$ cat src/rtl/regfile_wr_arbiter.sv
`default_nettype none
// ============================================================================
//  Module   : regfile_wr_arbiter
//  Purpose  : Shares the single register-file write port between two
//             writeback sources, ALU results (A) and memory loads (M).
//             One source is granted per cycle with round-robin priority,
//             and the winning write is registered for one cycle.
//             wr_addr feeds decoder5_32, and wr_en gates its one-hot
//             outputs. Writes to $zero are accepted but never committed.
//  Optional : REGFILE_WR_BYPASS_EN adds decode-stage forwarding compares
//             (rs_addr/rt_addr in, fwd_rs/fwd_rt out).
//  Ports    :
//    clk, rst                   clock; asynchronous active-low reset
//    a_valid/a_addr/a_data      ALU writeback request
//    a_ready                    ALU request accepted this cycle
//    m_valid/m_addr/m_data      load writeback request
//    m_ready                    load request accepted this cycle
//    rf_stall                   register file busy, so no grants
//    wr_en/wr_addr/wr_data      registered write to the register file
//    wr_src                     0 = ALU, 1 = MEM for the current write
//    zero_drop                  pulse: accepted $zero write discarded
//    wr_count                   saturating count of committed writes
//    rs_addr/rt_addr, fwd_rs/fwd_rt   (REGFILE_WR_BYPASS_EN only)
//  Revision : 1.0  initial release
// ============================================================================
module regfile_wr_arbiter #(
  parameter int DATA_W = 32,
  parameter int ADDR_W = 5,
  parameter int CNT_W  = 16
) (
  input  logic              clk,
  input  logic              rst,
  input  logic              a_valid,
  input  logic [ADDR_W-1:0] a_addr,
  input  logic [DATA_W-1:0] a_data,
  output logic              a_ready,
  input  logic              m_valid,
  input  logic [ADDR_W-1:0] m_addr,
  input  logic [DATA_W-1:0] m_data,
  output logic              m_ready,
  input  logic              rf_stall,
  output logic              wr_en,
  output logic [ADDR_W-1:0] wr_addr,
  output logic [DATA_W-1:0] wr_data,
  output logic              wr_src,
  output logic              zero_drop,
`ifdef REGFILE_WR_BYPASS_EN
  input  logic [ADDR_W-1:0] rs_addr,
  input  logic [ADDR_W-1:0] rt_addr,
  output logic              fwd_rs,
  output logic              fwd_rt,
`endif
  output logic [CNT_W-1:0]  wr_count
);

  // Priority state: which requester wins the next contested cycle.
  typedef enum logic [0:0] {
    PRI_M = 1'b0,
    PRI_A = 1'b1
  } pri_state_t;

  pri_state_t r_state;
  pri_state_t w_state_next;

  logic              w_grant_a;
  logic              w_grant_m;
  logic              w_take;
  logic              w_contested;
  logic [ADDR_W-1:0] w_sel_addr;
  logic [DATA_W-1:0] w_sel_data;
  logic              w_sel_zero;
  logic              w_commit;
  logic              w_cnt_sat;

  logic              r_wr_en;
  logic [ADDR_W-1:0] r_wr_addr;
  logic [DATA_W-1:0] r_wr_data;
  logic              r_wr_src;
  logic              r_zero_drop;
  logic [CNT_W-1:0]  r_count;

  // --------------------------------------------------------------------------
  // Priority state register
  // --------------------------------------------------------------------------
  always_ff @(posedge clk or negedge rst) begin
    if (!rst) begin
      r_state <= PRI_M;
    end else begin
      r_state <= w_state_next;
    end
  end

  // --------------------------------------------------------------------------
  // Grant and next-state logic
  // A stall masks everything. This includes the state update, so a cycle
  // that would have been contested but was stalled leaves priority alone.
  // --------------------------------------------------------------------------
  always_comb begin
    w_grant_a    = 1'b0;
    w_grant_m    = 1'b0;
    w_contested  = 1'b0;
    w_state_next = r_state;

    if (!rf_stall) begin
      w_contested = a_valid && m_valid;
      if (w_contested) begin
        w_grant_a = (r_state == PRI_A);
        w_grant_m = (r_state == PRI_M);
        // The winner loses favour for the next contested cycle.
        w_state_next = w_grant_a ? PRI_M : PRI_A;
      end else begin
        w_grant_a = a_valid;
        w_grant_m = m_valid;
      end
    end
  end

  assign a_ready = w_grant_a;
  assign m_ready = w_grant_m;

  // --------------------------------------------------------------------------
  // Winning request select
  // A grant implies valid, so w_take marks a completed handshake.
  // --------------------------------------------------------------------------
  assign w_take     = w_grant_a || w_grant_m;
  assign w_sel_addr = w_grant_m ? m_addr : a_addr;
  assign w_sel_data = w_grant_m ? m_data : a_data;
  assign w_sel_zero = (w_sel_addr == '0);
  assign w_commit   = w_take && !w_sel_zero;
  assign w_cnt_sat  = &r_count;

  // --------------------------------------------------------------------------
  // Registered write stage
  // Address, data and source update only on a real commit, so they hold
  // their values through idle cycles and discarded $zero writes.
  // The counter advances on the same edge that raises wr_en. As a result,
  // wr_count already includes the write currently being presented.
  // --------------------------------------------------------------------------
  always_ff @(posedge clk or negedge rst) begin
    if (!rst) begin
      r_wr_en     <= 1'b0;
      r_wr_addr   <= '0;
      r_wr_data   <= '0;
      r_wr_src    <= 1'b0;
      r_zero_drop <= 1'b0;
      r_count     <= '0;
    end else begin
      r_wr_en     <= w_commit;
      r_zero_drop <= w_take && w_sel_zero;
      if (w_commit) begin
        r_wr_addr <= w_sel_addr;
        r_wr_data <= w_sel_data;
        r_wr_src  <= w_grant_m;
      end
      if (w_commit && !w_cnt_sat) begin
        r_count <= r_count + CNT_W'(1);
      end
    end
  end

  assign wr_en     = r_wr_en;
  assign wr_addr   = r_wr_addr;
  assign wr_data   = r_wr_data;
  assign wr_src    = r_wr_src;
  assign zero_drop = r_zero_drop;
  assign wr_count  = r_count;

`ifdef REGFILE_WR_BYPASS_EN
  // --------------------------------------------------------------------------
  // Decode-stage forwarding compares against the registered write.
  // $zero never forwards, even though wr_en cannot be high for it.
  // --------------------------------------------------------------------------
  assign fwd_rs = r_wr_en && (r_wr_addr == rs_addr) && (rs_addr != '0);
  assign fwd_rt = r_wr_en && (r_wr_addr == rt_addr) && (rt_addr != '0);
`endif

endmodule
`default_nettype wire
$ cat config.mk
export PLATFORM = ihp-sg13g2
export DESIGN_NAME = regfile_wr_arbiter
export DESIGN_NICKNAME = d
export VERILOG_FILES = /design/src/rtl/regfile_wr_arbiter.sv
export SDC_FILE = /design/constraint.sdc
export NUM_CORES = 1
export LEC_CHECK = 0
export ABC_AREA = 1
export ABC_CLOCK_PERIOD_IN_PS = 1700
export BUFFER_PORTS_ARGS = -buffer_cell sg13g2_buf_2
export CAP_MARGIN = 25
export CORE_MARGIN = 25
export CORE_UTILIZATION = 35
export CTS_BUF_LIST = sg13g2_buf_8
export DETAILED_ROUTE_END_ITERATION = 8
export SLEW_MARGIN = 10
export SYNTH_ARGS = -nofsm -noshare
export SYNTH_HDL_FRONTEND = slang
export SYNTH_SLANG_ARGS = --single-unit
$ cat constraint.sdc
create_clock -name clk -period 1.7 [get_ports clk]
set_input_delay 0.085 -clock clk [delete_from_list [all_inputs] [get_ports clk]]
set_output_delay 0.085 -clock clk [all_outputs]
set_load 0.02 [all_outputs]
$ cat ihp-sg13g2_excerpts/config.mk
# Some lines of ihp-sg13g2/config.mk
# The design's config.mk overrides what is set with ?=.
export DONT_USE_CELLS += \
sg13g2_lgcp_1 \
sg13g2_sighold \
sg13g2_slgcp_1 \
sg13g2_dfrbp_2
export CORE_MARGIN ?= 17.5
export PLACE_DENSITY ?= 0.65
export MIN_ROUTING_LAYER    ?= Metal2
export MAX_ROUTING_LAYER    ?= Metal5
$ cat ihp-sg13g2_excerpts/tech.lef
# Some lines of ihp-sg13g2/lef/sg13g2_tech.lef
LAYER Metal1
  TYPE ROUTING ;
  DIRECTION HORIZONTAL ;
  PITCH 0.42 ;
  WIDTH 0.16 ;
END Metal1
LAYER Metal2
  TYPE ROUTING ;
  DIRECTION VERTICAL ;
  PITCH 0.48 ;
  WIDTH 0.20 ;
END Metal2
LAYER Metal3
  TYPE ROUTING ;
  DIRECTION HORIZONTAL ;
  PITCH 0.42 ;
  WIDTH 0.20 ;
END Metal3
LAYER Metal4
  TYPE ROUTING ;
  DIRECTION VERTICAL ;
  PITCH 0.48 ;
  WIDTH 0.20 ;
END Metal4
LAYER Metal5
  TYPE ROUTING ;
  DIRECTION HORIZONTAL ;
  PITCH 0.42 ;
  WIDTH 0.20 ;
END Metal5
# Some lines of ihp-sg13g2/lef/sg13g2_stdcell.lef
SITE CoreSite
  CLASS CORE ;
  SIZE 0.48 BY 3.78 ;
END CoreSite
$ cat ihp-sg13g2_excerpts/setRC.tcl
# Some lines of ihp-sg13g2/setRC.tcl
# kohm/um and pF/um, for estimates until the routed wires are extracted.
set_layer_rc -layer Metal2 -resistance 2.53519E-03 -capacitance 1.69121E-04
set_layer_rc -layer Metal3 -resistance 1.54329E-03 -capacitance 1.82832E-04
set_layer_rc -layer Metal4 -resistance 6.31424E-04 -capacitance 1.66454E-04
set_layer_rc -layer Metal5 -resistance 6.84051E-04 -capacitance 8.57431E-05
set_wire_rc -signal -resistance 2.07259E-03 -capacitance 1.73072E-04
set_wire_rc -clock -resistance 2.48603E-03 -capacitance 1.44812E-04
$ cat ihp-sg13g2_excerpts/cells.lib
/* Excerpt of the cell library that the flow read, with its values unchanged. It holds, for a
   selection of cell families, the type with the most total area after synthesis (run 1). It also
   covers part of the worst setup path after layout (run 1). Delay tables are given for some arcs of
   that path. Other cells, attributes and tables are omitted. */
/* ihp-sg13g2/lib/sg13g2_stdcell_typ_1p20V_25C.lib */
library (sg13g2_stdcell_typ_1p20V_25C) {
  delay_model : table_lookup;
  capacitive_load_unit (1,pf);
  leakage_power_unit : "1pW";
  time_unit : "1ns";
  voltage_unit : "1V";
  nom_temperature : 25;
  nom_voltage : 1.2;
  operating_conditions (sg13g2_stdcell_typ_1p20V_25C) {
    process : 1;
    temperature : 25;
    voltage : 1.2;
  }
  lu_table_template (TIMING_DELAY_7x7ds1) {
    variable_1 : input_net_transition;
    variable_2 : total_output_net_capacitance;
  }
  cell (sg13g2_buf_1) {
    area : 7.2576;
    cell_leakage_power : 110.317;
    pin (X) {
      direction : "output";
      function : "A";
      timing () {
        related_pin : "A";
        timing_sense : positive_unate;
        timing_type : combinational;
        cell_rise (TIMING_DELAY_7x7ds1) {
          index_1 ("0.0186, 0.0966, 0.174, 0.3294, 0.6408, 1.263, 2.5074");
          index_2 ("0.001, 0.0234, 0.039, 0.0648, 0.108, 0.18, 0.3");
          values ( \
            "0.0497009, 0.115315, 0.158891, 0.230819, 0.350969, 0.551218, 0.884669", \
            "0.0829743, 0.149228, 0.192875, 0.26469, 0.385024, 0.585176, 0.91895", \
            "0.103788, 0.170779, 0.214343, 0.286279, 0.406452, 0.606907, 0.940268", \
            "0.132908, 0.202704, 0.246186, 0.317797, 0.437829, 0.63809, 0.971759", \
            "0.172056, 0.249008, 0.292117, 0.363637, 0.483223, 0.683356, 1.01661", \
            "0.224761, 0.315172, 0.358203, 0.429152, 0.5489, 0.747993, 1.08054", \
            "0.295565, 0.406667, 0.45348, 0.525325, 0.64542, 0.845755, 1.1786" \
          );
        }
      }
    }
    pin (A) {
      direction : "input";
      capacitance : 0.00226339;
    }
  }
  cell (sg13g2_dfrbpq_1) {
    area : 48.9888;
    cell_leakage_power : 510.516;
    pin (Q) {
      direction : "output";
      function : "IQ";
    }
    pin (CLK) {
      direction : "input";
      capacitance : 0.00276968;
    }
    pin (D) {
      direction : "input";
      capacitance : 0.00141962;
    }
    pin (RESET_B) {
      direction : "input";
      capacitance : 0.00508666;
    }
    ff (IQ,IQN) {
      clear : "RESET_B'";
      clocked_on : "CLK";
      next_state : "D";
    }
  }
  cell (sg13g2_inv_1) {
    area : 5.4432;
    cell_leakage_power : 63.0032;
    pin (Y) {
      direction : "output";
      function : "!(A)";
    }
    pin (A) {
      direction : "input";
      capacitance : 0.00286745;
    }
  }
  cell (sg13g2_nand2_1) {
    area : 7.2576;
    cell_leakage_power : 81.2456;
    pin (Y) {
      direction : "output";
      function : "!(A*B)";
    }
    pin (A) {
      direction : "input";
      capacitance : 0.00288593;
    }
    pin (B) {
      direction : "input";
      capacitance : 0.00297812;
    }
  }
  cell (sg13g2_nand2_2) {
    area : 10.8864;
    pin (Y) {
      direction : "output";
      function : "!(A*B)";
      timing () {
        related_pin : "A";
        timing_sense : negative_unate;
        timing_type : combinational;
        cell_rise (TIMING_DELAY_7x7ds1) {
          index_1 ("0.0186, 0.0966, 0.174, 0.3294, 0.6408, 1.263, 2.5074");
          index_2 ("0.001, 0.0468, 0.078, 0.1296, 0.216, 0.36, 0.6");
          values ( \
            "0.0204448, 0.0866931, 0.130066, 0.201709, 0.321519, 0.521535, 0.854174", \
            "0.0389719, 0.129352, 0.17423, 0.246253, 0.366263, 0.566894, 0.898911", \
            "0.0479238, 0.162963, 0.213153, 0.287989, 0.408361, 0.608127, 0.94122", \
            "0.0586559, 0.215349, 0.278572, 0.365618, 0.493871, 0.696396, 1.0294", \
            "0.0700427, 0.290943, 0.376267, 0.490198, 0.644725, 0.866484, 1.20814", \
            "0.0791267, 0.387389, 0.510154, 0.665455, 0.870482, 1.14542, 1.53377", \
            "0.0791996, 0.503868, 0.678895, 0.90381, 1.19155, 1.56492, 2.05927" \
          );
        }
      }
    }
    pin (A) {
      direction : "input";
      capacitance : 0.00559162;
    }
    pin (B) {
      direction : "input";
      capacitance : 0.00571313;
    }
  }
  cell (sg13g2_nor3_2) {
    area : 16.3296;
    pin (Y) {
      direction : "output";
      function : "!(A+B+C)";
      timing () {
        related_pin : "C";
        timing_sense : negative_unate;
        timing_type : combinational;
        cell_rise (TIMING_DELAY_7x7ds1) {
          index_1 ("0.0186, 0.0966, 0.174, 0.3294, 0.6408, 1.263, 2.5074");
          index_2 ("0.001, 0.0468, 0.078, 0.1296, 0.216, 0.36, 0.6");
          values ( \
            "0.0462979, 0.253526, 0.390759, 0.617562, 0.997037, 1.62928, 2.68308", \
            "0.0695274, 0.282839, 0.420789, 0.648393, 1.02916, 1.66096, 2.71514", \
            "0.0837911, 0.313448, 0.451341, 0.678827, 1.05892, 1.69223, 2.74592", \
            "0.103388, 0.372808, 0.514885, 0.74282, 1.1224, 1.75539, 2.80949", \
            "0.131708, 0.469908, 0.631673, 0.872589, 1.25616, 1.88833, 2.94145", \
            "0.171893, 0.606864, 0.806901, 1.08925, 1.50625, 2.1514, 3.20189", \
            "0.229713, 0.794729, 1.05377, 1.40776, 1.91268, 2.63493, 3.73142" \
          );
        }
      }
    }
    pin (A) {
      direction : "input";
      capacitance : 0.00575969;
    }
    pin (B) {
      direction : "input";
      capacitance : 0.0057518;
    }
    pin (C) {
      direction : "input";
      capacitance : 0.00557185;
    }
  }
  cell (sg13g2_o21ai_1) {
    area : 9.072;
    cell_leakage_power : 126.64;
    pin (Y) {
      direction : "output";
      function : "!((A1+A2)*B1)";
    }
    pin (A1) {
      direction : "input";
      capacitance : 0.00337155;
    }
    pin (A2) {
      direction : "input";
      capacitance : 0.0033406;
    }
    pin (B1) {
      direction : "input";
      capacitance : 0.00320963;
    }
  }
}
## The excerpt's cells in the synthesized netlist (run 1)

Instances and area:

| cell type | count | area (um^2) |
|---|---|---|
| dfrbpq_1 | 57 | 2792.4 |
| o21ai_1 | 78 | 707.6 |
| nand2_1 | 53 | 384.7 |
| nand2_2 | 22 | 239.5 |
| buf_1 | 17 | 123.4 |
| inv_1 | 14 | 76.2 |
| nor3_2 | 3 | 49.0 |
| other types (14) | 90 | 876.4 |
| all cells | 334 | 5249.1 |

## Worst setup path after layout (run 1), arc by arc

Loads are pin plus wire capacitance. Wire resistance can move a delay away from a plain table lookup.

- Path kind: reg2reg
- Clock arrival at the launching flip-flop: 0.2236 ns

Arc by arc:

| cell type | arc | edges | input wire delay (ns) | input slew (ns) | fanout | load capacitance (pF) | cell delay (ns) | arrival at the output (ns) |
|---|---|---|---|---|---|---|---|---|
| dfrbpq_1 | CLK->Q | rise->rise | 0.0000 | 0.0295 | 4 | 0.0209 | 0.2195 | 0.4431 |
| nand2_2 | B->Y | rise->fall | 0.0002 | 0.0921 | 3 | 0.0174 | 0.0959 | 0.5392 |
| nor3_2 | C->Y | fall->rise | 0.0002 | 0.0677 | 2 | 0.0097 | 0.1009 | 0.6403 |
| nand4_1 | A->Y | rise->fall | 0.0001 | 0.0997 | 2 | 0.0093 | 0.1533 | 0.7938 |
| nor3_2 | C->Y | fall->rise | 0.0001 | 0.1435 | 2 | 0.0060 | 0.1028 | 0.8966 |
| nand3_1 | A->Y | rise->fall | 0.0000 | 0.0912 | 2 | 0.0092 | 0.1213 | 1.0179 |
| nor3_2 | B->Y | fall->rise | 0.0001 | 0.1045 | 3 | 0.0121 | 0.1416 | 1.1596 |
| nand3_1 | C->Y | rise->fall | 0.0001 | 0.1138 | 3 | 0.0137 | 0.1675 | 1.3272 |
| nand2_2 | B->Y | fall->rise | 0.0001 | 0.1363 | 6 | 0.0292 | 0.1140 | 1.4414 |
| buf_1 | A->X | rise->rise | 0.0005 | 0.0903 | 2 | 0.0136 | 0.1176 | 1.5594 |
| nand2_2 | A->Y | rise->fall | 0.0001 | 0.0647 | 1 | 0.0073 | 0.0557 | 1.6152 |
| nand2_2 | A->Y | fall->rise | 0.0000 | 0.0411 | 1 | 0.0041 | 0.0308 | 1.6460 |

- Arrival: 1.6461 ns
- Data required time: 1.8039 ns
- Slack: 0.1578 ns

==> out/metrics.csv, run 1 <==
metric,value,unit
drv_fanout,1,
synth.distinct_cells,21,
initial_core_util,35.6,%
period_share,90.7,%
rows,32,
violations,max-fanout violations,
grtUsageTotal,6.08,%
final_cells,535,
first_global_vias,2859,
clock_power_share,29.2,%
port_buffers,136,
required,1.80,ns
clock_path_buffers,2,
core,0.0147,sq mm
final-hold-violation-count,0,
ys_seq_area_share,53.2,%
routed_wl,13300,microns
routed_via_density,5.01,
dpl.hpwl,11000,microns
num_vias,2683,
syn-num-nets,413,
skew,0.00588,ns
pre_cts_ws,0.106,ns
worstHoldPathType,in2reg,
grt_overflow,0,
maxCapViolations,0,
detail-route-antenna-nets,0,
relSlewSlack,91.0,%
p_seq_share,53.7,%
grt_max_degree,17,
tapCellCount,0,
period_needed,1.54,ns
path_max_fanout,6,
final_layout_size_suffix_gt1_share,35.5,%
status,"finished, violations left",
fin_nets,601,
die-width,172,microns
synthCells,334,
maxSlewViolCount,0,
place_congestion,0.550,
final_common_cell,buf_2,
synth_seq_cells,57,
power_density,556,mW/mm^2
die_area,0.0297,sq mm
routedWlPerCell,24.9,microns
p_sw,0.900,mW
dp.cells,497,
worstMarginPinSlew,0.226,ns
irDropWorstVdd,11.2,mV
max_freq,0.648,GHz
clock-sinks,57,
syn_avg_cell_area,15.7,sq um
intPower,3.11,mW
p_leak,512,nW
die_h,172,microns
crit_path_end_kind,flip-flop,
cts_tree,done,
pwr-share-comb,17.1,%
first_pass_iters,4,
clk_latency,0.22,ns
synthesis.area,0.00525,sq mm
layout_common_cells,"buf_2, o21ai_1, dfrbpq_1",
grt_pass1_wl,19400,microns
root_buffer,buf_8,
clk_pin_slew,0.03,ns
cts_buffers,17,
drcViolationCount,0,
drt_iter0_drc,112,
ys_warn_count,1,
antenna_found_initial,0,
h-tree-depth,4,
diodes,0,
final_util,48.9,%
cts_hold_buf,0,
arrival,1.65,ns
setup_viol,0,
critPathLaunchType,flip-flop,
path_class,reg2reg,
areaGrowthSynthToFinish,37.4,%
ios,137,
fin_ws,0.158,ns
sw_frac_of_total,22.4,%
[cells in the mapped netlist]
master    instances  area [sq um]
xor2_1            3          43.5
nand2_1          53           385
nand3_1          20           181
nand4_1           2          21.8
nor3_2            3          49.0
nand2_2          22           240
buf_1            17           123
xnor2_1           5          72.6
buf_4             2          29.0
nor2b_1           5          45.4
nand2b_1         37           336
inv_1            14          76.2
buf_8             1          23.6
a21oi_1           3          27.2
nor3_1            3          27.2
dfrbpq_1         57          2790
and2_1            1          9.07
nor2_1            6          43.5
buf_2             1          9.07
o21ai_1          78           708
inv_2             1          7.26
[metrics by stage]
step	instance area [sq um]	power [mW]	TNS, ns	hold slack, ns
after floorplan	5250	2.53	0	0.182
after global placement	6670	2.84	0	0.277
after detailed placement	6670	2.86	0	0.282
after CTS	7160	4.05	0	0.0501
after global routing	7210	4.19	-0.00112	0.0587
final	7210	4.01	0	0.0642
[worst max-delay path, stage by stage, from the launching register on]
cell,delay (ns)
dfrbpq_1,0.22
nand2_2,0.10
nor3_2,0.10
nand4_1,0.15
nor3_2,0.10
nand3_1,0.12
nor3_2,0.14
nand3_1,0.17
nand2_2,0.11
buf_1,0.12
nand2_2,0.06
nand2_2,0.03
[power groups by stage]
stage	Sequential, mW	Clock (mW)	Combinational, mW
after floorplan	2.26	0	0.263
after global placement	2.16	0	0.681
after detailed placement	2.17	0	0.692
after CTS	2.16	1.20	0.693
after global routing	2.17	1.26	0.759
final	2.15	1.17	0.685
[flip-flops by register name, summed over array words and instances (netlist names)]
register and count:
zero_drop 1, wr_data 32, wr_src 1, wr_count 16
wr_addr 5, r_state 1, wr_en 1
[area by class of cell]
| class | instances | area [sq um] |
|---|---|---|
| Multi-Input combinational cell | 241 | 2190 |
| Sequential cell | 57 | 2790 |
| Timing Repair Buffer | 190 | 1660 |
| Clock buffer | 17 | 401 |
| Clock inverter | 15 | 81.6 |
| Fill cell | 913 | 7530 |
| Inverter | 15 | 83.5 |
[routing by layer]
layer / global-route usage, % / part of all wire [%] / wire length [microns]
Metal3: 9.80 / 45 / 6010
Metal4: 0 / 0.42 / 56
Metal2: 15.1 / 54 / 7260
Metal5: 0 / 0 / 0
[path summary, 6_finish.rpt]
check                                   startpoint                      end  slack, ns  cells after the start
setup / recovery           wr_count[1]$_DFFE_PN0P_  wr_count[8]$_DFFE_PN0P_       0.16                     11
setup reg to reg           wr_count[1]$_DFFE_PN0P_  wr_count[8]$_DFFE_PN0P_       0.16                     11
max in group asynchronous                      rst   wr_addr[0]$_DFFE_PN0P_       1.06                      3
hold reg to reg             wr_addr[4]$_DFFE_PN0P_   wr_addr[4]$_DFFE_PN0P_       0.29                      2
min in group asynchronous                      rst   wr_data[9]$_DFFE_PN0P_       0.10                      1
hold / removal                             m_valid      r_state$_DFFE_PN0P_       0.06                      3
[what timing repair did]
item                                   in CTS  in global routing
setup buffers                               0                  6
setup endpoints to repair                   0                 43
gates resized for setup                     0                  7
endpoints found under the hold margin       0                  0
[logic make-up after synthesis]
kind of cell | synth area share [%]
xor+xnor | 2.21
compound gates | 14.0
buf+inv | 5.12
simple gates | 25.5
flops | 53.2
No activity file was read; power rests on OpenSTA's default activity.
==> inputs of run 2 (changes only) <==
Settings changed: CORE_ASPECT_RATIO set to 0.6.
==> out/metrics.csv, run 2 (synthesized netlist as in run 1, its figures left out) <==
metric,value,unit,change
setup_tns,0,ns,unchanged
path_max_fanout,7,,was 6
whs,0.0660,ns,was 0.0642 ns
dpl.hpwl,12000,microns,was 11000 microns
violations,max-fanout violations,,unchanged
grt_pass1_wl,21100,microns,was 19400 microns
diodes,0,,unchanged
port_buffers,136,,unchanged
root_buffer,buf_8,,unchanged
metal4_usage,0,%,unchanged
total_power,4.07,mW,was 4.01 mW
first_global_vias,3061,,was 2859
antenna_found_initial,0,,unchanged
final_cells,544,,was 535
fin_nets,610,,was 601
drt_iter0_drc,134,,was 112
rsz0062_at_grt,true,,
routed_via_density,5.31,,was 5.01
clock_path_buffers,2,,unchanged
pre_cts_ws,0.0340,ns,was 0.106 ns
num_vias,2889,,was 2683
fin_area,0.00738,sq mm,was 0.00721 sq mm
period_share,95.0,%,was 90.7%
final-hold-violation-count,0,,unchanged
final_util,51.7,%,was 48.9%
grt_overflow,0,,unchanged
path_class,reg2reg,,unchanged
h-tree-depth,4,,unchanged
drv_fanout,1,,unchanged
routedWlPerCell,26.8,microns,was 24.9 microns
relSlewSlack,91.0,%,about the same
setup_viol,0,,unchanged
power_density,552,mW/mm^2,was 556 mW/mm^2
core,0.0143,sq mm,was 0.0147 sq mm
irDropWorstVdd,43.5,mV,was 11.2 mV
dp.cells,501,,was 497
fill_cells,859,,was 913
die_h,145,microns,was 172 microns
min_from,a_valid,,was m_valid
initial_core_util,36.8,%,was 35.6%
routed_wl,14600,microns,was 13300 microns
place_congestion,0.560,,was 0.550
top_usage_layer,Metal2,,unchanged
crit_path_end_kind,flip-flop,,unchanged
cts_tree,done,,unchanged
maxCapViolations,0,,unchanged
multi_input_area,0.00222,sq mm,was 0.00219 sq mm
final_layout_size_suffix_gt1_share,37.3,%,was 35.5%
post_dp_cell_area,0.00674,sq mm,was 0.00667 sq mm
worstMarginPinSlew,0.225,ns,was 0.226 ns
worstHoldPathType,in2reg,,unchanged
die_area,0.0301,sq mm,was 0.0297 sq mm
die-width,208,microns,was 172 microns
clk_latency,0.22,ns,about the same
critPathLaunchType,flip-flop,,unchanged
grt_max_degree,17,,unchanged
cts_hold_buf,0,,unchanged
drcViolationCount,0,,unchanged
required,1.81,ns,was 1.80 ns
p_leak,478,nW,was 512 nW
use_metal2,13.8,%,was 15.1%
period_needed,1.62,ns,was 1.54 ns
clk_pin_slew,0.03,ns,about the same
tapCellCount,0,,unchanged
largest_reg_flops,32,,unchanged
layout_common_cells,"buf_2, o21ai_1, dfrbpq_1",,unchanged
rows,24,,was 32
status,"finished, violations left",,unchanged
grtUsageTotal,6.32,%,was 6.08%
crit_start,r_state$_DFFE_PN0P_,,was wr_count[1]$_DFFE_PN0P_
skew,0.00427,ns,was 0.00588 ns
arrival,1.72,ns,was 1.65 ns
detail-route-antenna-nets,0,,unchanged
grtUsagemetal3,11.6,%,was 9.80%
clock-sinks,57,,unchanged
cts_buffers,17,,unchanged
fin_ws,0.0845,ns,was 0.158 ns
areaGrowthSynthToFinish,40.5,%,was 37.4%
maxSlewViolCount,0,,unchanged
ios,137,,unchanged
max_freq,0.619,GHz,was 0.648 GHz
regArea,0.00280,sq mm,was 0.00279 sq mm
final_common_cell,buf_2,,unchanged
first_pass_iters,4,,unchanged
reg2reg_from,r_state$_DFFE_PN0P_,,was wr_count[1]$_DFFE_PN0P_
==> run 2: power breakdown <==
part           switching (mW)  internal [mW]
combinational           0.436          0.315
sequential             0.0795           2.07
clock                   0.426          0.752
==> run 2: area by class of cell <==
cell class | count | share of cell area [%]
Clock buffer | 17 | 5.44
Clock inverter | 15 | 1.11
Inverter | 15 | 1.13
Multi-Input combinational cell | 241 | 30.1
Sequential cell | 57 | 37.9
Timing Repair Buffer | 199 | 24.3
==> run 2: repair_timing <==
action	4_1_cts	5_1_grt
resized for setup	1	14
pin swaps	0	7
hold endpoints to repair	0	0
endpoints found under the setup margin	1	38
setup buffers	0	11
==> run 2: metal layers <==
metal / up-vias / wire length (microns)
Metal5: - / 0
Metal4: 0 / 108
Metal3: 22 / 7240
Metal2: 1313 / 7220
Metal1: 1554 / -
==> run 2: worst max-delay path: stages (launching register included) <==
cell and delay, ns:
dfrbpq_1 0.19, nand2_1 0.05, nand3_1 0.18, buf_1 0.15
o21ai_1 0.14, nand4_1 0.20, nand2_2 0.15, buf_1 0.11
inv_2 0.06, buf_1 0.13, nand3_1 0.08, nand2_2 0.06
==> run 2: final timing paths <==
| path | slack (ns) | to | cells after the start |
|---|---|---|---|
| hold reg to reg | 0.28 | wr_data[13]$_DFFE_PN0P_ | 2 |
| setup / recovery | 0.08 | wr_count[2]$_DFFE_PN0P_ | 11 |
| hold / removal | 0.07 | r_state$_DFFE_PN0P_ | 3 |
| setup reg to reg | 0.08 | wr_count[2]$_DFFE_PN0P_ | 11 |
| min in group asynchronous | 0.10 | wr_data[13]$_DFFE_PN0P_ | 1 |
| max in group asynchronous | 1.06 | wr_addr[1]$_DFFE_PN0P_ | 3 |
==> inputs of run 3 (changes only) <==
Settings changed: PLACE_DENSITY set to 0.68.
==> out/metrics.csv, run 3 (synthesized netlist as in run 1, its figures left out) <==
metric,value,unit,change
path_cells,"nand2_2, nor3_2, nand4_1, nor3_2, nand3_1, nor3_2, nand3_1, buf_2, buf_2, nand3_1, nand2_2",,"was nand2_1, nand3_1, buf_1, o21ai_1, nand4_1, nand2_2, buf_1, inv_2, buf_1, nand3_1, nand2_2"
min_from,a_valid,,unchanged
critPathLaunchType,flip-flop,,unchanged
required,1.80,ns,was 1.81 ns
num_vias,2871,,was 2889
relSlewSlack,89.9,%,was 91.0%
layout_common_cells,"buf_2, o21ai_1, dfrbpq_1",,unchanged
place_congestion,0.577,,was 0.560
routedWlPerCell,26.7,microns,was 26.8 microns
grt_max_degree,17,,unchanged
drv_fanout,1,,unchanged
largest_reg_flops,32,,unchanged
path_class,reg2reg,,unchanged
cts_tree,done,,unchanged
clk_latency,0.22,ns,about the same
die_area,0.0301,sq mm,unchanged
arrival,1.73,ns,was 1.72 ns
core,0.0143,sq mm,unchanged
grt_pass1_wl,21000,microns,was 21100 microns
final-hold-violation-count,0,,unchanged
first_global_vias,3021,,was 3061
setup_tns,0,ns,unchanged
detail-route-antenna-nets,0,,unchanged
grtUsageTotal,6.25,%,was 6.32%
clock-sinks,57,,unchanged
period_needed,1.63,ns,was 1.62 ns
power_density,556,mW/mm^2,was 552 mW/mm^2
crit_path_end_kind,flip-flop,,unchanged
clk_pin_slew,0.03,ns,about the same
irDropWorstVdd,2.84,mV,was 43.5 mV
clock_path_buffers,2,,unchanged
fin_area,0.00723,sq mm,was 0.00738 sq mm
grt_overflow,0,,unchanged
fin_nets,607,,was 610
hold-path-endpoint,r_state$_DFFE_PN0P_,,unchanged
setup_viol,0,,unchanged
ios,137,,unchanged
die_h,145,microns,unchanged
drcViolationCount,0,,unchanged
rows,24,,unchanged
root_buffer,buf_8,,unchanged
diodes,0,,unchanged
worstMarginPinSlew,0.253,ns,was 0.225 ns
rsz0062_at_grt,true,,unchanged
routed_via_density,5.39,,was 5.31
max_freq,0.615,GHz,was 0.619 GHz
maxCapViolations,0,,unchanged
crit_slowest_cell,dfrbpq_2,,was nand4_1
status,"finished, violations left",,unchanged
slowest_delay,0.20,ns,about the same
reg2reg_from,wr_count[0]$_DFFE_PN0P_,,was r_state$_DFFE_PN0P_
initial_core_util,36.8,%,unchanged
die-width,208,microns,unchanged
cts_buffers,17,,unchanged
final_common_cell,buf_2,,unchanged
cpLargestDelayFamily,simple AND/OR/NAND/NOR gates,,unchanged
timing.rr.end,wr_count[10]$_DFFE_PN0P_,,was wr_count[2]$_DFFE_PN0P_
period_share,95.6,%,was 95.0%
fill_cells,856,,was 859
cts_hold_buf,0,,unchanged
h-tree-depth,4,,unchanged
tapCellCount,0,,unchanged
areaGrowthSynthToFinish,37.7,%,was 40.5%
p_leak,485,nW,was 478 nW
drt_iter0_drc,242,,was 134
rrSetupSlack,0.07,ns,was 0.08 ns
routed_wl,14200,microns,was 14600 microns
violations,max-fanout violations,,unchanged
reg2reg_depth,11,,unchanged
path_max_fanout,8,,was 7
post_dp_cell_area,0.00669,sq mm,was 0.00674 sq mm
first_pass_iters,4,,unchanged
final_layout_size_suffix_gt1_share,37.7,%,was 37.3%
antenna_found_initial,0,,unchanged
maxSlewViolCount,0,,unchanged
worstHoldPathType,in2reg,,unchanged
dpl.hpwl,11900,microns,was 12000 microns
port_buffers,136,,unchanged
min_path_cells,3,,unchanged
skew,0.00309,ns,was 0.00427 ns
path_buf_inv,2,,was 4
[run 3: changes by cell type in the layout (fill, tap and decap cells not counted)]
cell | previous run | this run
buf_2 | 144 | 154
buf_4 | 1 | 0
nor3_2 | 4 | 3
buf_1 | 49 | 41
buf_8 | 22 | 18
nand2_1 | 46 | 52
nor3_1 | 2 | 3
inv_1 | 29 | 21
nand2_2 | 29 | 23
[run 3: worst min-delay path, stage by stage]
cell and delay, ns:
buf_2 0.07, nand3_1 0.06, xnor2_1 0.06
[run 3: power by group]
group / switching (mW) / internal, mW
Sequential: 0.0823 / 2.07
Clock: 0.397 / 0.737
Combinational: 0.426 / 0.307
Total: 0.906 / 3.11
[run 3: timing repair]
item                       4_1_cts  5_1_grt
setup buffers                    3        7
gates resized for setup          0       16
setup endpoints to repair        7       41
pin swaps                        0        7
[run 3: through the flow]
stage          hold slack [ns]  total power, mW  worst slack, ns  instances  util (%)
2_1_floorplan            0.182             2.53          0.00709        334         -
3_3_place_gp             0.278             2.86            0.103        499      46.8
3_5_place_dp             0.281             2.89           0.0172        499      46.8
4_1_cts                 0.0556             4.04           0.0175        526      50.0
5_1_grt                 0.0688             4.20          -0.0101        533      50.6
6_report                0.0803             4.02           0.0743        533      50.6
[run 3: cell type report]
type / count / area, sq um / share of cell area (%)
Sequential cell: 57 / 2800 / 38.7
Multi-Input combinational cell: 241 / 2190 / 30.3
Timing Repair Buffer: 196 / 1720 / 23.8
Clock buffer: 17 / 401 / 5.55
Inverter: 15 / 83.5 / 1.15
Clock inverter: 7 / 38.1 / 0.527
[run 3: worst max path at each step]
stage | start | endpoint | slack [ns] | cells past startpoint
after CTS | r_state$_DFFE_PN0P_ | wr_data[13]$_DFFE_PN0P_ | 0.02 | 10
after detailed placement | r_state$_DFFE_PN0P_ | wr_data[14]$_DFFE_PN0P_ | 0.02 | 10
final | wr_count[0]$_DFFE_PN0P_ | wr_count[10]$_DFFE_PN0P_ | 0.07 | 11
after global placement | r_state$_DFFE_PN0P_ | wr_data[23]$_DFFE_PN0P_ | 0.10 | 10
after floorplan | wr_count[1]$_DFFE_PN0P_ | wr_count[4]$_DFFE_PN0P_ | 0.007 | 12
after global routing | wr_count[0]$_DFFE_PN0P_ | wr_count[10]$_DFFE_PN0P_ | -0.01 | 11
[run 3: per-layer routing]
layer / part of all wire [%] / GRT usage [%] / wire length [microns] / vias up
Metal5: 0.11 / 0 / 16 / -
Metal4: 1.2 / 0 / 174 / 2
Metal3: 50 / 11.2 / 7110 / 42
Metal2: 49 / 14.0 / 6940 / 1293
Metal1: - / - / - / 1534
